File: src/rtl/lane_arbiter.sv
// lane_arbiter: sequencer for the single-lane entrance/exit barrier pair.
// Grants one barrier at a time (round-robin on ties, entrance refused while
// the lot is full), closes it on passage or timeout, then holds both barriers
// closed for a guard interval before the next grant.
//
// Handshake note: there is no valid/ready pair here. req_in/req_out are
// levels sampled only in IDLE; enter/exit are one-cycle pulses sampled only
// in the matching OPEN state. All outputs come straight from flops.
module lane_arbiter #(
  parameter int TIMEOUT = 1000,
  parameter int GUARD   = 4
) (
  input  logic       clk,
  input  logic       reset,
  input  logic       req_in,
  input  logic       req_out,
  input  logic       full,
  input  logic       enter,
  input  logic       exit,
  output logic       gate_in,
  output logic       gate_out,
  output logic       deny,
  output logic       timeout,
  output logic       busy,
  output logic [1:0] fsm_state
);

  localparam int MAXV = (TIMEOUT > GUARD) ? TIMEOUT : GUARD;
  localparam int TW   = $clog2(MAXV + 1);

  localparam logic [TW-1:0] TO_LAST    = TW'(TIMEOUT - 1);
  localparam logic [TW-1:0] GUARD_LAST = TW'(GUARD - 1);
  localparam logic [TW-1:0] TMAX       = TW'(MAXV);

  localparam logic [1:0] IDLE     = 2'd0;
  localparam logic [1:0] OPEN_IN  = 2'd1;
  localparam logic [1:0] OPEN_OUT = 2'd2;
  localparam logic [1:0] CLOSE    = 2'd3;

  // last-granted direction: 0 = entrance, 1 = exit
  localparam logic DIR_IN  = 1'b0;
  localparam logic DIR_OUT = 1'b1;

  logic [1:0]    state, state_nx;
  logic [TW-1:0] timer, timer_nx, timer_inc;
  logic          last, last_nx;
  logic          timeout_nx;
  logic          elig_in;

  // Entrance requests are only eligible while the lot has room
  assign elig_in   = req_in & ~full;
  // Saturating increment so the timer can never wrap
  assign timer_inc = (timer == TMAX) ? timer : timer + TW'(1);
  assign fsm_state = state;

  // Next-state, timer, round-robin pointer and timeout-pulse decisions
  always_comb begin
    state_nx   = state;
    timer_nx   = timer;
    last_nx    = last;
    timeout_nx = 1'b0;
    case (state)
      IDLE: begin
        if (elig_in && req_out) begin
          // Tie: serve the direction opposite the one granted last
          if (last == DIR_OUT) begin
            state_nx = OPEN_IN;
            last_nx  = DIR_IN;
          end else begin
            state_nx = OPEN_OUT;
            last_nx  = DIR_OUT;
          end
          timer_nx = '0;
        end else if (elig_in) begin
          state_nx = OPEN_IN;
          last_nx  = DIR_IN;
          timer_nx = '0;
        end else if (req_out) begin
          state_nx = OPEN_OUT;
          last_nx  = DIR_OUT;
          timer_nx = '0;
        end
      end
      OPEN_IN: begin
        // A passage on the same edge as expiry wins: no timeout pulse
        if (enter) begin
          state_nx = CLOSE;
          timer_nx = '0;
        end else if (timer == TO_LAST) begin
          state_nx   = CLOSE;
          timer_nx   = '0;
          timeout_nx = 1'b1;
        end else begin
          timer_nx = timer_inc;
        end
      end
      OPEN_OUT: begin
        if (exit) begin
          state_nx = CLOSE;
          timer_nx = '0;
        end else if (timer == TO_LAST) begin
          state_nx   = CLOSE;
          timer_nx   = '0;
          timeout_nx = 1'b1;
        end else begin
          timer_nx = timer_inc;
        end
      end
      default: begin
        // CLOSE: both barriers shut for GUARD cycles, requests not evaluated
        if (timer == GUARD_LAST) begin
          state_nx = IDLE;
          timer_nx = '0;
        end else begin
          timer_nx = timer_inc;
        end
      end
    endcase
  end

  // State register and registered outputs derived from the next state
  always_ff @(posedge clk or negedge reset) begin
    if (!reset) begin
      state    <= IDLE;
      timer    <= '0;
      last     <= DIR_OUT;
      gate_in  <= 1'b0;
      gate_out <= 1'b0;
      busy     <= 1'b0;
      timeout  <= 1'b0;
      deny     <= 1'b0;
    end else begin
      state    <= state_nx;
      timer    <= timer_nx;
      last     <= last_nx;
      gate_in  <= (state_nx == OPEN_IN);
      gate_out <= (state_nx == OPEN_OUT);
      busy     <= (state_nx != IDLE);
      timeout  <= timeout_nx;
      deny     <= req_in & full;
    end
  end

endmodule

File: config.mk
export PLATFORM = asap7
export DESIGN_NAME = lane_arbiter
export DESIGN_NICKNAME = d
export VERILOG_FILES = /design/src/rtl/lane_arbiter.sv
export SDC_FILE = /design/constraint.sdc
export NUM_CORES = 1
export LEC_CHECK = 0
export BUFFER_PORTS_ARGS = -buffer_cell BUFx3_ASAP7_75t_R
export CAP_MARGIN = 20
export CORE_MARGIN = 2.5
export CORE_UTILIZATION = 52
export CORNER = TC
export DETAILED_ROUTE_END_ITERATION = 16
export GPL_TIMING_DRIVEN = 1
export PLACE_DENSITY = 0.83
export SLEW_MARGIN = 20
export SYNTH_ARGS = -nofsm -noshare
export SYNTH_HDL_FRONTEND = slang
export SYNTH_SLANG_ARGS = --single-unit
File: constraint.sdc
# times in ps, capacitances in fF
create_clock -name clk -period 311 [get_ports clk]
set_input_delay 15.55 -clock clk [delete_from_list [all_inputs] [get_ports clk]]
set_output_delay 15.55 -clock clk [all_outputs]
set_load 1 [all_outputs]
==> results_dict.tcl, run 1 <==
set metrics [dict create \
    cts_buffers 3 \
    netlist.area_leader.share_pct 44.2 \
    synth-async-reset-ratio_pct 100 \
    synth_cell_type_count 29 \
    ys_warn_count 1 \
    htree_num_levels 1 \
    setup_viol 0 \
    hpwl_um 239 \
    synthCells 113 \
    core_area_um2 27.7 \
    drtPass1Iterations 2 \
    io_buffers 13 \
    worst_setup_path_end_kind "register" \
    start_kind "register" \
    tightestPinTransition_ps 80.0 \
    max_freq_mhz 3300 \
    grt_first_pass_wirelength_um 500 \
    ys.flop_type "DFFASRHQNx1" \
    overflow 0 \
    syn_area_um2 15.4 \
    drc 0 \
    avgViaCountPerCell 6.14 \
    post-place-ws_ps 16.0 \
    clk_latency_ps 46 \
    p_per_area_nw_per_um2 13500 \
    ios 14 \
    track_usage_pct 3.41 \
    drive_gt1_share_pct 37.8 \
    drt.antenna.violating_nets 0 \
    ys_top_cells_by_count "INVx1, DFFASRHQNx1, AND3x1, OR3x1, OA211x2" \
    finalSetupTns_ps 0 \
    yosysMostFrequentCell "INVx1" \
    synth_top_cell_by_area "DFFASRHQNx1" \
    hold_path.class "in -> async" \
    cts.sinks 18 \
    fin_crit_ps 303 \
    grt_setup_unrepaired "no" \
    grt_max_degree 19 \
    path_clk_slew_ps 32 \
    die_area_um2 109 \
    drtIter0Drc 22 \
    wl_per_cell_um 1.54 \
    layout_setup_ws_ps 8.05 \
    die_h_um 10.4 \
    worstPathRequired_ps 352 \
    finalPower_mw 0.261 \
    routed_wl_um 298 \
    max-vdd-ir-drop_mv 8.69 \
    synth.area.top_cells "DFFASRHQNx1, INVx1, OA211x2" \
    vias 1191 \
    ys_ff_latch 18 \
    finalCritPeriodShare_pct 97.4 \
    avgSynthCellArea_um2 0.137 \
    globalplace.congestion 0.470 \
    cp.arrival_ps 344 \
    crit_fanout 9 \
    ys_seq_area_share_pct 44.2 \
    critPathKind "reg -> reg" \
    clockRootBuffer "BUFx2" \
    grt_pass1_vias 1116 \
    finalHoldViolations 0 \
    ff2ff_path_depth 5 \
    cts_tree "done" \
    fin_nets 164 \
    antenna_cells 0 \
    reg2reg_slack_ps 8 \
    maxCapViolations 0 \
    num_rows 19 \
    cts_buffer_depth 2 \
    report.final.slew_viol_count 0 \
    slew_headroom_pct 75.0 \
    area_growth_pct 25.8 \
    outcome "complete, no violations" \
    leakage_nw 14.8 \
    initial_core_util_pct 55.7 \
    fp.dieW_um 10.4 \
    fin_worst_skew_ps 4.12 \
]
## layout by cell type (no fill, tap or decap)
cell         instances
NAND2x1              5
AO221x1              1
NOR2x1               2
OA21x2               4
OA211x2              7
TIEHIx1             18
AOI21x1              1
AO221x2              2
BUFx3               21
DFFASRHQNx1         18
AND4x2               2
AOI211x1             1
OA22x2               1
AO22x2               2
INVx1               21
INVx2                1
OR5x1                1
AND2x2               6
OR3x1                8
BUFx8                1
BUFx2                9
AND3x1               8
OR2x2                1
XOR2x2               1
OAI21x1              3
AO21x1               5
OR4x1                4
OR5x2                1
NOR3x1               1
## final cells by class
cell class,instances,area [um2]
multi-input combinational,67,7.04
sequential,18,6.82
tie,18,0.787
inverter,22,0.977
fill,149,8.30
tap,38,1.11
clock buffer,4,0.394
timing repair buffer,27,2.27
## per-layer routing
metal  GRT usage, %  up-vias  wire length, um  part of all wire [%]
M1                -      457                -                     -
M2             6.96      645              102                    34
M3             6.90       80              154                    52
M4             1.64        9               32                    11
M5             1.07        0                9                   3.0
M6                0        0                0                     0
M7                0        -                0                     0
## repair_timing
action | 4_1_cts | 5_1_grt
resized for setup | 0 | 0
hold buffers | 5 | 1
endpoints found under the hold margin | 20 | 1
setup buffers | 0 | 0
## state kept, by name, indices dropped and copies added (netlist names)
signal,cells
timer,10
gate_out,1
fsm_state,2
deny,1
last,1
gate_in,1
timeout,1
busy,1
## worst paths after layout
kind                                      start              endpoint
setup / recovery           timer[6]$_DFFE_PN0P_  timer[8]$_DFFE_PN0P_
hold / removal                            reset  timer[2]$_DFFE_PN0P_
setup reg to reg           timer[6]$_DFFE_PN0P_  timer[8]$_DFFE_PN0P_
hold reg to reg                last$_DFFE_PN1P_      last$_DFFE_PN1P_
max in group asynchronous                 reset      last$_DFFE_PN1P_
min in group clk                          enter     timeout$_DFF_PN0_
## worst max-delay path, cell delays in order (launching register included)
cell,delay [ps]
DFFASRHQNx1,80
OR4x1,49
OR5x1,65
OA21x2,31
OR2x2,35
OA211x2,36
## kinds of logic (layout without fill, tap and decap cells)
family                 Yosys count  count (layout)  share of synthesized area, %
buffers and inverters           27              53                          9.83
XOR/XNOR                         1               1                          1.04
other                            1              18                         0.284
flip-flops                      18              18                          44.2
AO/OA/AOI/OAI                   27              27                          20.8
AND/OR/NAND/NOR                 39              39                          23.8
## report_power, final
part	switching, mW	internal [mW]	total (mW)
clock network	0.0213	0.0207	0.0421
registers	0.00945	0.0746	0.0841
logic	0.0708	0.0645	0.135
total	0.102	0.160	0.261
## through the flow
stage	area, um2	util [%]	cells	hold WS [ps]
global placement	18.6	67.1	184	20.2
floorplan	16.2	-	130	-11.1
CTS	19.3	69.8	193	2.20
finish	19.4	70.1	194	2.10
global route	19.4	70.1	194	2.44
detailed placement	18.6	67.1	184	20.4
Note: power is estimated with default switching activity, not from simulation.
==> run 2: changes to the inputs <==
- ABC_AREA: default -> 1
- PLACE_DENSITY: 0.83 -> 0.82
==> results_dict.tcl, run 2 <==
set metrics [dict create \
    drtPass1Iterations 2 \
    ys.flop_type "DFFASRHQNx1" \
    layout_commonest_cell "INVx1" \
    clockRootBuffer "BUFx2" \
    cp_cell_sequence "NOR2x1 > AND4x1 > AOI21x1 > AOI21x1 > OAI21x1" \
    dr_wl_m3_um 144 \
    area_growth_pct 19.8 \
    drt.antenna.violating_nets 0 \
    start_kind "register" \
    wl_per_cell_um 1.39 \
    drtIter0Drc 33 \
    grt_first_pass_wirelength_um 482 \
    largest_reg_flops 10 \
    fin_nets 172 \
    initial_core_util_pct 56.2 \
    maxCapViolations 0 \
    regMostFlops "timer" \
    p_per_area_nw_per_um2 13700 \
    io_buffers 13 \
    grt_max_degree 19 \
    synth_top_cell_by_area "DFFASRHQNx1" \
    syn_area_um2 17.4 \
    report.final.slew_viol_count 0 \
    setup_viol 0 \
    cts_buffers 3 \
    fin_crit_ps 260 \
    max_stage_delay_ps 81 \
    avgSynthCellArea_um2 0.137 \
    drc 0 \
    synthCells 127 \
    synth_xor_xnor_area_share_pct 7.38 \
    synth-compound-area-share_pct 15.6 \
    postLayoutCoreUtil_pct 67.4 \
    tightestPinTransition_ps 109 \
    drive_gt1_share_pct 32.5 \
    max_freq_mhz 3850 \
    cp_slowest_cell "DFFASRHQNx1" \
    ios 14 \
    hold_ws_ps 3.69 \
    slew_headroom_pct 65.9 \
    hold_path.class "in -> async" \
    grt_pass1_vias 1128 \
    worstPathRequired_ps 349 \
    m4RoutedLength_um 27 \
    synthAdderAreaFrac_pct 0 \
    synth_cell_type_count 29 \
    layout_common_cells "INVx1, DFFASRHQNx1, TIEHIx1" \
    avgViaCountPerCell 5.37 \
    fin_area_um2 20.8 \
    max-vdd-ir-drop_mv 7.52 \
    path_delay_family "compound AO/OA/AOI/OAI gates" \
    cts.sinks 18 \
    fp.dieW_um 10.8 \
    overflow 0 \
    vias 1090 \
    outcome "complete, no violations" \
    crit_buf_inv 0 \
    finalCritPeriodShare_pct 83.5 \
    htree_num_levels 1 \
    ys_seq_area_share_pct 39.3 \
    synth_comb_area_leader "simple AND/OR/NAND/NOR gates" \
    cp_common_cell "AOI21x1" \
    finalSetupTns_ps 0 \
    worst_setup_path_end_kind "register" \
    path_clk_slew_ps 30 \
    synth.area.top_cells "DFFASRHQNx1, AOI21x1, XOR2x2" \
    cts.repair.resized 0 \
    grt_setup_unrepaired "no" \
    cts_tree "done" \
    track_usage_pct 3.19 \
    routed_wl_um 282 \
    synthSimpleGateAreaFrac_pct 29.9 \
    ys_warn_count 1 \
    antenna_cells 0 \
    synth-async-reset-ratio_pct 100 \
    clk_latency_ps 44 \
    hpwl_um 234 \
    leakage_nw 14.6 \
    dpl-instance-area_um2 20.3 \
    num_rows 20 \
    ys_top_cells_by_count "INVx1, DFFASRHQNx1, NAND2x1, NOR2x1, AOI21x1" \
    ys_ff_latch 18 \
    cp.arrival_ps 297 \
    fin_worst_skew_ps 3.53 \
    core_area_um2 30.9 \
    yosysMostFrequentCell "INVx1" \
    die_area_um2 116 \
    netlist.area_leader.share_pct 39.3 \
    wl_m2_um 97 \
    cts_buffer_depth 2 \
    die_h_um 10.8 \
    critPathKind "reg -> reg" \
    finalHoldViolations 0 \
    crit_fanout 10 \
    globalplace.congestion 0.479 \
]
## run 2: worst register-to-register path, stage delays in order, from the launching register on
cell and delay, ps:
DFFASRHQNx1 81, NOR2x1 35, AND4x1 37, AOI21x1 18
AOI21x1 59, OAI21x1 22
## run 2: cell type report
cell class / instances / area, um2
repair buffers: 17 / 1.43
tie cells: 18 / 0.787
inverters: 25 / 1.21
fillers: 166 / 10.1
clock buffers: 3 / 0.219
well taps: 40 / 1.17
flip-flops and latches: 18 / 6.82
multi-input cells: 82 / 9.19
## run 2: cells by family after synthesis
group,Yosys count
other cells,1
xor+xnor,8
simple gates,51
buf+inv,26
compound gates,23
flops,18
## run 2: timing repair
item	in CTS	in global routing
hold buffers	4	0
endpoints found under the hold margin	19	0
setup buffers	0	0
## run 2: path summary, 6_finish.rpt
| kind | startpoint | endpoint | depth (start not counted) | slack (ps) |
|---|---|---|---|---|
| worst max-delay path | timer[1]$_DFFE_PN0P_ | timer[0]$_DFFE_PN0P_ | 5 | 51 |
| max in group asynchronous | reset | last$_DFFE_PN1P_ | 3 | 258 |
| worst min register to register | last$_DFFE_PN1P_ | last$_DFFE_PN1P_ | 2 | 76 |
| worst min-delay path | reset | timer[2]$_DFFE_PN0P_ | 3 | 4 |
| min in group clk | req_in | deny$_DFF_PN0_ | 3 | 6 |
| worst max register to register | timer[1]$_DFFE_PN0P_ | timer[0]$_DFFE_PN0P_ | 5 | 51 |
## run 2: through the flow
stage,power (mW),worst slack (ps),instances
after floorplan,0.234,70.6,144
after global placement,0.254,57.8,196
after detailed placement,0.257,55.4,196
after CTS,0.287,52.8,203
after global routing,0.297,44.7,203
final,0.284,51.4,203
## run 2: report_power, final
group / leakage (nW) / switching [mW] / total (mW) / internal (mW)
registers: 2.83 / 0.0182 / 0.0925 / 0.0743
logic: 11.5 / 0.0982 / 0.162 / 0.0636
clock network: 0.205 / 0.0199 / 0.0300 / 0.0101
## run 2: per-layer routing
| metal | part of all wire [%] | global-route usage (%) | up-vias |
|---|---|---|---|
| M6 | 0 | 0 | 0 |
| M1 | - | - | 452 |
| M2 | 34 | 6.06 | 584 |
| M7 | 0 | 0 | - |
| M4 | 9.6 | 1.45 | 10 |
| M5 | 4.3 | 1.23 | 0 |
| M3 | 51 | 6.77 | 44 |
==> run 3: changes to the inputs <==
- clock period: 311 -> 241 ps (I/O delays scaled with it)
==> results_dict.tcl, run 3 (synthesis gave the netlist of run 2 again) <==
set metrics [dict create \
    outcome "complete, no violations" \
    crit_fanout 6 \
    clk_latency_ps 46 \
    grt_max_degree 19 \
    slew_headroom_pct 74.3 \
    num_rows 20 \
    drtIter0Drc 25 \
    cts_buffers 3 \
    swShare_pct 43.4 \
    layout_common_cells "BUFx3, INVx1, DFFASRHQNx1, TIEHIx1" \
    finalCritPeriodShare_pct 97.5 \
    ios 14 \
    fill_cells 139 \
    pwr-share-comb_pct 62.4 \
    finalPower_mw 0.446 \
    hold_path.class "in -> reg" \
    avgViaCountPerCell 5.43 \
    layout_setup_ws_ps 6.09 \
    clockRootBuffer "BUFx2" \
    die_area_um2 116 \
    fp.dieW_um 10.8 \
    htree_num_levels 1 \
    start_kind "register" \
    seqCellArea_um2 6.82 \
    antenna_cells 0 \
    regMostFlops "timer" \
    report.final.slew_viol_count 0 \
    layout_commonest_cell "BUFx3" \
    leakage_nw 18.7 \
    worst_setup_path_end_kind "register" \
    core_area_um2 30.9 \
    initial_core_util_pct 56.2 \
    drc 0 \
    routed_wl_um 326 \
    setup_viol 0 \
    post-place-ws_ps 3.19 \
    cts.sinks 18 \
    wl_per_cell_um 1.42 \
    reg2reg_slack_ps 6 \
    overflow 0 \
    path_clk_slew_ps 33 \
    fin_crit_ps 235 \
    critPathKind "reg -> reg" \
    fin_cells 230 \
    largest_reg_flops 10 \
    track_usage_pct 3.60 \
    area_growth_pct 34.0 \
    cts_tree "done" \
    cts.repair.resized 0 \
    p_per_area_nw_per_um2 19100 \
    hpwl_um 259 \
    drive_gt1_share_pct 42.1 \
    worstPathRequired_ps 271 \
    multiInputGateArea_um2 9.19 \
    maxCapViolations 0 \
    p_clk_share_pct 12.4 \
    tightestPinTransition_ps 82.3 \
    globalplace.congestion 0.481 \
    vias 1249 \
    drt.antenna.violating_nets 0 \
    grt_first_pass_wirelength_um 530 \
    grt_pass1_vias 1197 \
    max_freq_mhz 4260 \
    max-vdd-ir-drop_mv 11.0 \
    post-place-cells 212 \
    switchingPower_mw 0.194 \
    fin_nets 198 \
    die_h_um 10.8 \
    drtPass1Iterations 2 \
    cts_buffer_depth 2 \
    cp.arrival_ps 265 \
    fin_worst_skew_ps 4.10 \
    finalHoldViolations 0 \
    seq_power_share_pct 25.2 \
    p_int_mw 0.252 \
    io_buffers 13 \
    hold_ws_ps 2.46 \
]
==> run 3: area by class of cell <==
type                            count  share of cell area, %
Tap cell                           40                   5.01
Tie cell                           18                   3.38
Sequential cell                    18                   29.3
Multi-Input combinational cell     82                   39.4
Timing Repair Buffer               43                   16.0
Clock buffer                        4                   1.69
Inverter                           25                   5.20
==> run 3: through the flow <==
step           TNS, ps  util [%]  cell area, um2
4_1_cts              0      73.3            22.7
2_1_floorplan        0         -            18.1
3_3_place_gp         0      70.4            21.8
3_5_place_dp         0      70.4            21.8
6_report             0      75.3            23.3
5_1_grt          -1.29      75.3            23.3
==> run 3: power by group through the flow <==
stage | clock (mW) | combinational, mW | sequential [mW]
after floorplan | 0 | 0.183 | 0.119
after global placement | 0 | 0.249 | 0.117
after detailed placement | 0 | 0.253 | 0.118
after CTS | 0.0559 | 0.255 | 0.116
after global routing | 0.0583 | 0.291 | 0.114
final | 0.0554 | 0.278 | 0.112
==> run 3: per-layer routing <==
metal	track usage, %	part of all wire (%)	routed length [um]	vias to the layer above
M1	-	-	-	505
M2	7.20	34	110	673
M3	7.45	52	169	60
M4	1.42	11	35	11
M5	1.41	3.1	10	0
M6	0	0	0	0
M7	0	0	0	-
==> run 3: repair_timing <==
item,in CTS,in global routing
endpoints found under the setup margin,0,4
endpoints found under the hold margin,19,0
hold buffers,7,0
setup buffers,0,7
==> run 3: worst max-delay path, stage by stage, from the launching register on <==
cell and delay (ps):
DFFASRHQNx1 82, NOR3x1 36, NAND3x1 34, NOR3x1 22, XOR2x2 30, OAI21x1 12
==> run 3: final timing paths <==
path | cells after the start | endpoint | start
max | 5 | timer[9]$_DFFE_PN0P_ | timer[2]$_DFFE_PN0P_
min | 5 | fsm_state[0]$_DFF_PN0_ | exit
max reg2reg | 5 | timer[9]$_DFFE_PN0P_ | timer[2]$_DFFE_PN0P_
min reg2reg | 2 | last$_DFFE_PN1P_ | last$_DFFE_PN1P_
max in group asynchronous | 4 | last$_DFFE_PN1P_ | reset
min in group asynchronous | 4 | fsm_state[0]$_DFF_PN0_ | reset
